==> config.mk <==
export PLATFORM = ihp-sg13g2
export DESIGN_NAME = td4_sequencer
export DESIGN_NICKNAME = d
export VERILOG_FILES = /design/src/rtl/td4_sequencer.sv
export SDC_FILE = /design/constraint.sdc
export NUM_CORES = 1
export LEC_CHECK = 0
export ABC_AREA = 1
export BUFFER_PORTS_ARGS = -buffer_cell sg13g2_buf_2
export CAP_MARGIN = 15
export CORE_MARGIN = 25
export CORE_UTILIZATION = 53
export DETAILED_ROUTE_END_ITERATION = 7
export GPL_TIMING_DRIVEN = 0
export PLACE_DENSITY = 0.81
export SYNTH_ARGS = -nofsm -noshare
export SYNTH_HDL_FRONTEND = slang
export SYNTH_SLANG_ARGS = --single-unit
==> constraint.sdc <==
create_clock -name clk -period 1.3 [get_ports clk]
set_input_delay 0.13 -clock clk [delete_from_list [all_inputs] [get_ports clk]]
set_output_delay 0.13 -clock clk [all_outputs]
set_load 0.1 [all_outputs]
==> src/rtl/td4_sequencer.sv <==
// td4_sequencer: fetch/decode/exec control FSM for the TD4 datapath with run/step/halt control.
module td4_sequencer (
  input  logic       clk,
  input  logic       n_reset,
  input  logic [7:0] instr,
  input  logic [3:0] pc,
  input  logic       cf,
  input  logic       run,
  input  logic       step,
  input  logic       halt_clr,
  output logic       select_a,
  output logic       select_b,
  output logic       load0,
  output logic       load1,
  output logic       load2,
  output logic       load3,
  output logic       dp_en,
  output logic       busy,
  output logic       halted,
  output logic [7:0] instr_count
);
  typedef enum logic [2:0] {IDLE, FETCH, DECODE, EXEC, HALT} state_t;
  state_t state, nxt;
  logic step_q;
  logic [7:0] ir;
  logic [3:0] pc_q;
  logic [5:0] dec;
  logic halt_det;
  assign halt_det = ir[7:4] == 4'hf && ir[3:0] == pc_q;
  // dec = {select_b, select_a, load3, load2, load1, load0}
  always_comb begin
    case (ir[7:4])
      4'b0000: dec = 6'b00_0001;
      4'b0101: dec = 6'b01_0010;
      4'b0001: dec = 6'b01_0001;
      4'b0100: dec = 6'b00_0010;
      4'b0011: dec = 6'b11_0001;
      4'b0111: dec = 6'b11_0010;
      4'b0010: dec = 6'b10_0001;
      4'b0110: dec = 6'b10_0010;
      4'b1001: dec = 6'b01_0100;
      4'b1011: dec = 6'b11_0100;
      4'b1111: dec = 6'b11_1000;
      4'b1110: dec = {3'b11_0 | {2'b00, ~cf}, 3'b000};
      default: dec = 6'b11_0000;
    endcase
  end
  always_comb begin
    nxt = state;
    case (state)
      IDLE:    nxt = (run || (step && !step_q)) ? FETCH : IDLE;
      FETCH:   nxt = DECODE;
      DECODE:  nxt = EXEC;
      EXEC:    nxt = halt_det ? HALT : run ? FETCH : IDLE;
      HALT:    nxt = halt_clr ? IDLE : HALT;
      default: nxt = IDLE;
    endcase
  end
  always_ff @(posedge clk or negedge n_reset) begin
    if (!n_reset) begin
      state <= IDLE;
      step_q <= 1'b0;
      ir <= '0;
      pc_q <= '0;
      {select_b, select_a, load3, load2, load1, load0} <= 6'b11_0000;
      dp_en <= 1'b0;
      busy <= 1'b0;
      halted <= 1'b0;
      instr_count <= '0;
    end else begin
      state <= nxt;
      step_q <= step;
      if (state == FETCH) begin
        ir <= instr;
        pc_q <= pc;
      end
      {select_b, select_a, load3, load2, load1, load0} <= nxt == EXEC ? dec : 6'b11_0000;
      dp_en <= nxt == EXEC;
      busy <= nxt == FETCH || nxt == DECODE || nxt == EXEC;
      halted <= nxt == HALT;
      if (dp_en && instr_count != 8'hff) instr_count <= instr_count + 8'd1;
    end
  end
endmodule

# Yosys cells after proc, flatten, opt, wreduce, memory -nomap -nowiden
# Cells that the tools add are included.
# word_totals
output_inout_bits,17
in_bits,18
register_bits,33
elab_cells,53
# classes
n_mux,7
bitwise,1
eq_ne,21
n_reduce_logical,9
n_addsub,1
# ops
op,n
6-bit one-hot mux with 12 select lines,1
"4-bit by 3-bit == test with 1-bit output, second input constant",4
"4-bit == test, second input constant",4
3-bit one-hot mux with 5 select lines,1
"3-bit by 2-bit == test with 1-bit output, second input constant",4
"8-bit by 1-bit adder with 8-bit output, second input constant",1
"4-bit by 2-bit == test with 1-bit output, second input constant",2
"8-bit != test, second input constant",1
"3-bit by 1-bit == test with 1-bit output, second input constant",2
"3-bit == test, second input constant",2
3-bit 2-to-1 mux,2
6-bit 2-to-1 mux,1
"4-bit by 1-bit == test with 1-bit output, second input constant",1
4-bit == test,1
4-bit zero test,1
1-bit logical AND,3
3-bit zero test,1
1-bit logical OR,3
1-bit 2-to-1 mux,2
1-bit zero test,1
1-bit inverter,1

# Longest topological paths before layout
# Gate-level depths: netlist of the first run.
# logic_depth
word_depth,8
mapped_depth,9
mapped_depth_nobuf,9

# Worst setup path after synthesis of the first run
# OpenSTA, ideal clock, no wires.
# synth_path
path_type,reg-to-reg
from,register instr_count[0]
to,register instr_count[0]
required_ps,1160
setup_time_ps,140
n_path_buf,0
path_stages_with_launch,6
period_less_slack_ps,1372
path_slack_ps,-72
arrival_time_ps,1231
path_cell_list,dfrbpq_1 -> nand3_1 -> nor4_2 -> nand2b_2 -> nand2_2 -> xnor2_1
# synth_between
elab_chain_len,2
word_cells_on_any_way,3
classes_between,1 x add/sub; 1 x eq/ne; 1 x reduce/logical
# synth_lines
element,line,rtl
"start, declared",20,output logic [7:0] instr_count
"start signal, assigned",81,if (dp_en && instr_count != 8'hff) instr_count <= instr_count + 8'd1;
branches (longest 2 deep; another with 8-bit by 1-bit adder with 8-bit output),--,
# Several ways; the timed one is not identified.
# A chain may end at the register's enable or synchronous reset.

# Worst setup path in the final report of the first run
# Same ends and word-level chain as after synthesis.

==> results of run 1 <==
==> sequential cells by signal, indices dropped and copies added (netlist names), 2 cells and up <==
signal       count
pc_q             4
ir               8
state            2
instr_count      8
==> metal layers <==
layer	up-vias	global-route usage (%)	part of all wire, %
Metal5	-	0	0
Metal4	0	0	1.2
Metal3	10	6.68	42
Metal2	437	12.6	57
Metal1	578	-	-
==> worst min-delay path, delay by kind of cell <==
family                 cells  cell delay [ns]
buffers and inverters      1             0.06
AND/OR/NAND/NOR            1             0.03
AO/OA/AOI/OAI              1             0.04
==> worst paths after layout <==
| kind | start | to | slack [ns] |
|---|---|---|---|
| min in group asynchronous | n_reset | state[0] | 0.21 |
| setup reg to reg | instr_count[0] | instr_count[0] | 0.20 |
| max in group asynchronous | n_reset | load2 | 0.80 |
| hold reg to reg | ir[6] | load0 | 0.27 |
| hold / removal | pc[3] | pc_q[3] | 0.07 |
| setup / recovery | instr_count[0] | instr_count[0] | 0.20 |
==> what timing repair did <==
item,4_1_cts,5_1_grt
setup endpoints to repair,0,3
hold endpoints to repair,1,0
setup buffers,0,4
hold buffers,1,0
==> final cells by class <==
cell class | count | area share (%)
Sequential cell | 32 | 51.4
Clock buffer | 16 | 4.33
Multi-Input combinational cell | 85 | 27.9
Buffer | 1 | 0.297
Inverter | 17 | 3.02
Timing Repair Buffer | 45 | 13.0
==> power groups by stage <==
stage / clock (mW) / combinational, mW / sequential, mW
6_report: 0.416 / 1.22 / 2.00
2_1_floorplan: 0 / 0.565 / 2.37
3_3_place_gp: 0 / 1.15 / 2.01
5_1_grt: 0.468 / 1.31 / 2.04
3_5_place_dp: 0 / 1.19 / 2.03
4_1_cts: 0.423 / 1.21 / 2.01
==> through the flow <==
stage               hold slack (ns)  power, mW
finish                       0.0656       3.64
global route                 0.0301       3.82
CTS                          0.0541       3.64
detailed placement            0.233       3.22
global placement              0.230       3.16
floorplan                     0.162       2.93
==> cell usage after synthesis <==
master and count:
xor2_1 4, nor2b_1 4, buf_2 1, xnor2_1 3, nor3_1 4, nand2b_1 1, dfrbpq_1 32, nand2_2 1
nor4_2 1, inv_1 17, nand3_1 12, a21oi_1 3, nor2_1 11, nand2b_2 1, nor3_2 1, o21ai_1 6
mux2_1 9, nand2_1 24
==> cells by family (layout without fill, tap and decap cells) <==
group	Yosys count	in the layout	share of synthesized area (%)
mux	9	9	6.47
compound gates	9	9	3.24
flops	32	32	62.1
buf+inv	18	79	4.03
xor+xnor	7	7	4.03
simple gates	60	60	20.1
==> qor.csv, run 1 <==
metric,value,unit
max-fanout violation count,0,
"Worst Setup Slack, final",0.196,ns
total of max-cap violations,0,
num ports,35,
WP buf/inv,0,
Period minus WS final,1.10,ns
GP Congestion,0.512,
Slew Limit Fails,0,
chip height,119,um
fraction of the cycle the final worst path needs,84.9,%
Leakage Power,99.9,nW
synth top area cells,"dfrbpq_1 (62%), nand2_1 (6.9%), mux2_1 (6.5%), nand3_1 (4.3%), inv_1 (3.7%)",
worst slew pin tran,0.275,ns
drt wl/cell,22.4,um
combinational power share,33.5,%
Clock power frac,11.4,%
Starting Density,57.6,%
fill count,204,
first-pass GRT wire length,7010,um
library cells used by synthesis,18,
Synth Warn #,1,
placed instance area,0.00288,sq mm
# Taps,0,
DP HPWL,3440,um
WL final,4400,um
dpl ws,0.0908,ns
final net count,209,
Avg Inst Size Synth,18.7,sq um
WP depth,5,
total CTS buffers,9,
worst hold path depth,3,
WL Metal2,2500,um
Finish-stage setup viols,0,
DRC viols,0,
Slew Limit Headroom,89.0,%
r2r worst-path depth,5,
Buffers on Ports,34,
Pwr Density,1190,mW/mm^2
Clock Tree Buf Depth,2,
worst skew pair latency,0.23,ns
proportion of layout cells with a drive suffix above 1,26.0,%
"Seq/Total Area, Yosys",62.1,%
"most common cell after layout, fill and taps aside",buf_2,
Total GRT Usage,4.64,%
Yosys top cell by area,dfrbpq_1,
pin count of the biggest net entering global routing,9,
sequence of cells on the critical path,"nand3_1, nor4_2, nand2b_2, nand2_2, xnor2_1",
Metal3 Routed Length,1840,um
RSZ-0062 raised after global routing,false,
final setup TNS,0,ns
Setup crit end kind,flop,
final std cells w/o fill,196,
H-tree depth,3,
TritonCTS clock tree,done,
register area,0.00157,sq mm
fmax,906,MHz
drt first-iter violations,53,
clock sink total,32,
Clock Pin Slew Worst Setup and Hold Paths,0.05,ns
Worst setup SP type,flop,
Max IR drop VDD,9.62,mV
maximum fanout along the worst path,6,
HP Class,input pin to flop,
Setup Skew,0.00532,ns
status,completed,
WL Metal4,52,um
CTS root buffer,buf_2,
critical path's top delay family,simple AND/OR/NAND/NOR gates,
total grt overflow,0,
DR vias/cell,5.23,
mapped cell area,0.00252,sq mm
num rows,17,
sequential power share,55.1,%
"slowest stage delay, CP",0.22,ns
chip width,119,um
# placed instances,175,
Final Core Density,69.8,%
Yosys reg bits,32,
vias in the first global route,1085,
post-route cell area,0.00306,sq mm
syn_nets,153,
PostCTS Resize Cnt,0,
multi-input logic area,855,sq um
initial antenna violation count,0,
Antenna Nets Post-Route,0,
Switching Fraction,33.0,%
die area,0.0142,sq mm
worst endpoint required time,1.40,ns
Pre-antenna DRT Iters,4,
Internal,2.44,mW
top cell type's share of synthesized area,62.1,%
Area Overhead vs Synth,21.2,%
most frequent cells in the layout,"buf_2 (44), dfrbpq_1 (29), nand2_1 (24)",
Crit-path slowest cell,dfrbpq_2,
Switch Pwr,1.20,mW
Final Hold Fails,0,
CP Class,flop to flop,
vias after detailed routing,1025,
CP arrival,1.20,ns
ANT cells,0,
Core Box Area,0.00438,sq mm
Synth Instances,135,
(Power assumes the default switching activity.)
==> inputs of run 2 (changes only) <==
--- a/config.mk
+++ b/config.mk
@@ -9,10 +9,10 @@
 export BUFFER_PORTS_ARGS = -buffer_cell sg13g2_buf_2
 export CAP_MARGIN = 15
 export CORE_MARGIN = 25
-export CORE_UTILIZATION = 53
+export CORE_UTILIZATION = 47
 export DETAILED_ROUTE_END_ITERATION = 7
 export GPL_TIMING_DRIVEN = 0
-export PLACE_DENSITY = 0.81
+export PLACE_DENSITY = 0.76
 export SYNTH_ARGS = -nofsm -noshare
 export SYNTH_HDL_FRONTEND = slang
 export SYNTH_SLANG_ARGS = --single-unit
==> constraint.sdc (replaced) <==
create_clock -name clk -period 1 [get_ports clk]
set_input_delay 0.1 -clock clk [delete_from_list [all_inputs] [get_ports clk]]
set_output_delay 0.1 -clock clk [all_outputs]
set_load 0.1 [all_outputs]
==> qor.csv, run 2 (same netlist as run 1, synthesis figures left out) <==
metric,value,unit
status,completed,
num ports,35,
proportion of layout cells with a drive suffix above 1,30.0,%
total CTS buffers,9,
final net count,213,
WL Metal2,2690,um
Metal3 Routed Length,1920,um
Slew Limit Headroom,90.5,%
Clock Tree Buf Depth,2,
ANT cells,0,
Finish-stage setup viols,0,
Setup Skew,0.00480,ns
initial antenna violation count,0,
first-pass GRT wire length,7210,um
# Taps,0,
Core Box Area,0.00521,sq mm
clock sink total,32,
Slew Limit Fails,0,
R2R Setup Slk,0.02,ns
worst hold path depth,3,
most frequent cells in the layout,"buf_2 (35), dfrbpq_1 (25), nand2_1 (23)",
worst endpoint required time,1.09,ns
hold_ws,0.0485,ns
Total GRT Usage,4.39,%
CP arrival,1.07,ns
Area Overhead vs Synth,25.9,%
Clock Pin Slew Worst Setup and Hold Paths,0.04,ns
r2r worst-path depth,5,
Period minus WS final,0.980,ns
Leakage Power,144,nW
num rows,19,
fraction of the cycle the final worst path needs,98.0,%
Final Core Density,61.0,%
CTS root buffer,buf_4,
Buffers on Ports,34,
chip width,123,um
Final Hold Fails,0,
Pwr Density,1570,mW/mm^2
vias in the first global route,1064,
HP Class,input pin to flop,
"Worst Setup Slack, final",0.0203,ns
drt wl/cell,23.3,um
CP Class,flop to flop,
vias after detailed routing,1038,
Worst Hold End,ir[6],
DP HPWL,3530,um
fmax,1020,MHz
worst skew pair latency,0.22,ns
Hold Path Origin,instr[6],
worst flop-to-flop path startpoint,instr_count[1],
TritonCTS clock tree,done,
WL final,4650,um
Max IR drop VDD,10.4,mV
worst slew pin tran,0.237,ns
Antenna Nets Post-Route,0,
max-fanout violation count,0,
drt first-iter violations,59,
die area,0.0152,sq mm
"most common cell after layout, fill and taps aside",buf_2,
WL Metal4,39,um
chip height,123,um
total of max-cap violations,0,
total grt overflow,0,
DR vias/cell,5.19,
Pre-antenna DRT Iters,4,
GP Congestion,0.503,
dpl ws,-0.248,ns
FF-to-FF End,instr_count[0],
Setup crit end kind,flop,
maximum fanout along the worst path,6,
Starting Density,48.5,%
DRC viols,0,
Largest regs,"instr_count (8), ir (8), pc_q (4)",
Worst setup SP type,flop,
H-tree depth,3,
pin count of the biggest net entering global routing,9,
RSZ-0062 raised after global routing,true,
==> run 2: cell types whose count changed in the layout (fill, tap and decap cells not counted) <==
cell and change:
buf_4 +10, buf_2 -9, dfrbpq_1 -4, dfrbpq_2 +4, buf_1 +2, buf_8 +1, inv_1 -1, inv_2 +1
nand2_1 -1, nand2_2 +1, nor2_1 -1, nor2_2 +1
==> run 2: critical path, cell delays in order, from the launching register on <==
cell      delay (ns)
dfrbpq_2        0.22
nand3_1         0.14
nor4_2          0.18
nand2b_2        0.12
nand2_2         0.10
xnor2_1         0.10
==> run 2: how the worst max path moves through the flow <==
stage               cells past startpoint  slack [ns]           start              to
floorplan                               5       -0.15  instr_count[0]  instr_count[0]
global placement                        5       -0.02  instr_count[0]  instr_count[0]
detailed placement                      5       -0.25        state[0]           ir[3]
CTS                                     5      0.0002        state[0]           ir[3]
global route                            5       -0.04  instr_count[1]  instr_count[0]
finish                                  5        0.02  instr_count[1]  instr_count[0]
==> run 2: cell type report <==
cell class	instances	area (sq um)
buffer	1	23.6
timing repair buffer	49	435
inverter	17	94.3
fill	282	2030
multi-input combinational	85	862
clock buffer	16	181
sequential	32	1580
==> run 2: what timing repair did <==
action / CTS / global route
hold endpoints to repair: 1 / 0
hold buffers: 1 / 0
gates resized for setup: 0 / 6
endpoints found under the setup margin: 15 / 20
pin swaps: 3 / 3
setup buffers: 4 / 4
==> run 2: through the flow <==
step / instance area [sq um] / cells / power, mW / setup TNS [ns]
finish: 3180 / 200 / 4.99 / 0
global route: 3180 / 200 / 5.23 / -0.193
CTS: 3130 / 196 / 4.96 / 0
detailed placement: 2900 / 175 / 4.22 / -1.66
global placement: 2860 / 169 / 4.15 / -0.0405
floorplan: 2550 / 135 / 3.85 / -0.971
==> run 2: routing by layer <==
metal   track usage, %  part of all wire [%]
Metal3            6.40                    41
Metal2            11.8                    58
Metal5               0                     0
Metal4               0                  0.84
==> run 2: report_power, final <==
part / internal, mW / total, mW / switching [mW]
clock: 0.407 / 0.723 / 0.315
combinational: 0.581 / 1.65 / 1.06
sequential: 2.39 / 2.62 / 0.226
==> inputs of run 3 (changes only) <==
--- a/config.mk
+++ b/config.mk
@@ -9,10 +9,10 @@
 export BUFFER_PORTS_ARGS = -buffer_cell sg13g2_buf_2
 export CAP_MARGIN = 15
 export CORE_MARGIN = 25
-export CORE_UTILIZATION = 47
+export CORE_UTILIZATION = 40
 export DETAILED_ROUTE_END_ITERATION = 7
 export GPL_TIMING_DRIVEN = 0
-export PLACE_DENSITY = 0.76
+export PLACE_DENSITY = 0.66
 export SYNTH_ARGS = -nofsm -noshare
 export SYNTH_HDL_FRONTEND = slang
 export SYNTH_SLANG_ARGS = --single-unit
==> qor.csv, run 3 (same netlist as run 1, synthesis figures left out) <==
metric,value,unit
max-fanout violation count,0,
Final Core Density,54.2,%
drt wl/cell,24.1,um
Max IR drop VDD,8.54,mV
vias after detailed routing,1047,
Crit-path slowest cell,dfrbpq_2,
Slew Limit Headroom,90.6,%
WP buf/inv,0,
ANT cells,0,
Buffers on Ports,34,
num rows,20,
CTS root buffer,buf_4,
chip width,129,um
fmax,1020,MHz
Pre-antenna DRT Iters,4,
final setup TNS,0,ns
Pwr Density,1550,mW/mm^2
placed instance area,0.00290,sq mm
H-tree depth,3,
CP arrival,1.08,ns
maximum fanout along the worst path,6,
hold_ws,0.0495,ns
initial antenna violation count,0,
worst skew pair latency,0.22,ns
RSZ-0062 raised after global routing,true,
GP Congestion,0.486,
first-pass GRT wire length,7560,um
final net count,218,
total of max-cap violations,0,
DR vias/cell,5.11,
# Taps,0,
clock sink total,32,
die area,0.0168,sq mm
proportion of layout cells with a drive suffix above 1,30.7,%
Area Overhead vs Synth,27.7,%
Final Hold Fails,0,
Total GRT Usage,4.34,%
worst endpoint required time,1.09,ns
Core Box Area,0.00595,sq mm
Worst setup SP type,flop,
most frequent cells in the layout,"buf_2 (36), dfrbpq_1 (25), buf_1 (24)",
total CTS buffers,9,
HP Class,input pin to flop,
DP HPWL,3640,um
total grt overflow,0,
drt first-iter violations,54,
Slew Limit Fails,0,
Antenna Nets Post-Route,0,
status,completed,
Clock Tree Buf Depth,2,
Starting Density,42.4,%
fraction of the cycle the final worst path needs,98.4,%
num ports,35,
Period minus WS final,0.984,ns
Finish-stage setup viols,0,
Setup Skew,0.00494,ns
DRC viols,0,
Largest regs,"instr_count (8), ir (8), pc_q (4)",
chip height,129,um
CP Class,flop to flop,
Setup crit end kind,flop,
sequence of cells on the critical path,"nand3_1, nor4_2, nand2b_2, nand2_2, xnor2_1",
TritonCTS clock tree,done,
"most common cell after layout, fill and taps aside",buf_2,
pin count of the biggest net entering global routing,9,
WL final,4940,um
critical path's top delay family,simple AND/OR/NAND/NOR gates,
post-route cell area,0.00322,sq mm
vias in the first global route,1116,
"slowest stage delay, CP",0.20,ns
Clock Pin Slew Worst Setup and Hold Paths,0.04,ns
worst slew pin tran,0.236,ns
Leakage Power,187,nW
[run 3: final timing paths]
check | start | endpoint | slack (ns) | cells past startpoint
setup / recovery | instr_count[0] | instr_count[0] | 0.02 | 5
hold / removal | instr[6] | ir[6] | 0.05 | 3
setup reg to reg | instr_count[0] | instr_count[0] | 0.02 | 5
hold reg to reg | ir[5] | select_b | 0.28 | 1
max in group asynchronous | n_reset | load1 | 0.26 | 4
min in group asynchronous | n_reset | instr_count[1] | 0.17 | 2
[run 3: worst register-to-register path, stage by stage (launching register included)]
cell and delay, ns:
dfrbpq_2 0.20, nand3_1 0.13, nor4_2 0.20, nand2b_2 0.13, nand2_2 0.10, xnor2_1 0.10
[run 3: through the flow]
stage	std cells	worst slack, ns	power [mW]
after detailed placement	175	-0.267	4.23
after global routing	205	-0.0269	5.26
after global placement	169	-0.0138	4.15
after floorplan	135	-0.148	3.85
after CTS	194	0.0247	4.98
final	205	0.0160	5.00
[run 3: layout make-up]
type / instances / area, sq um
inverters: 17 / 92.5
fillers: 343 / 2730
clock buffers: 16 / 181
flip-flops and latches: 32 / 1580
plain buffers: 1 / 23.6
repair buffers: 54 / 466
multi-input cells: 85 / 880
[run 3: routing by layer]
layer   vias to the layer above  wire length (um)  global-route usage (%)  share of wire, %
Metal1                      597                 -                       -                 -
Metal2                      431              2840                    11.6                57
Metal3                       19              2010                    6.37                41
Metal4                        0                89                       0               1.8
Metal5                        -                 0                       0                 0
[run 3: where the power goes]
part           switching, mW  total, mW  internal, mW
sequential             0.219       2.61          2.39
clock                  0.310      0.717         0.407
combinational           1.08       1.67         0.587
[run 3: repair_timing]
item | in CTS | in global routing
endpoints found under the setup margin | 14 | 9
hold buffers | 1 | 0
setup buffers | 2 | 11
gates cloned | 0 | 0
pin swaps | 2 | 3
endpoints found under the hold margin | 1 | 0
resized for setup | 1 | 7
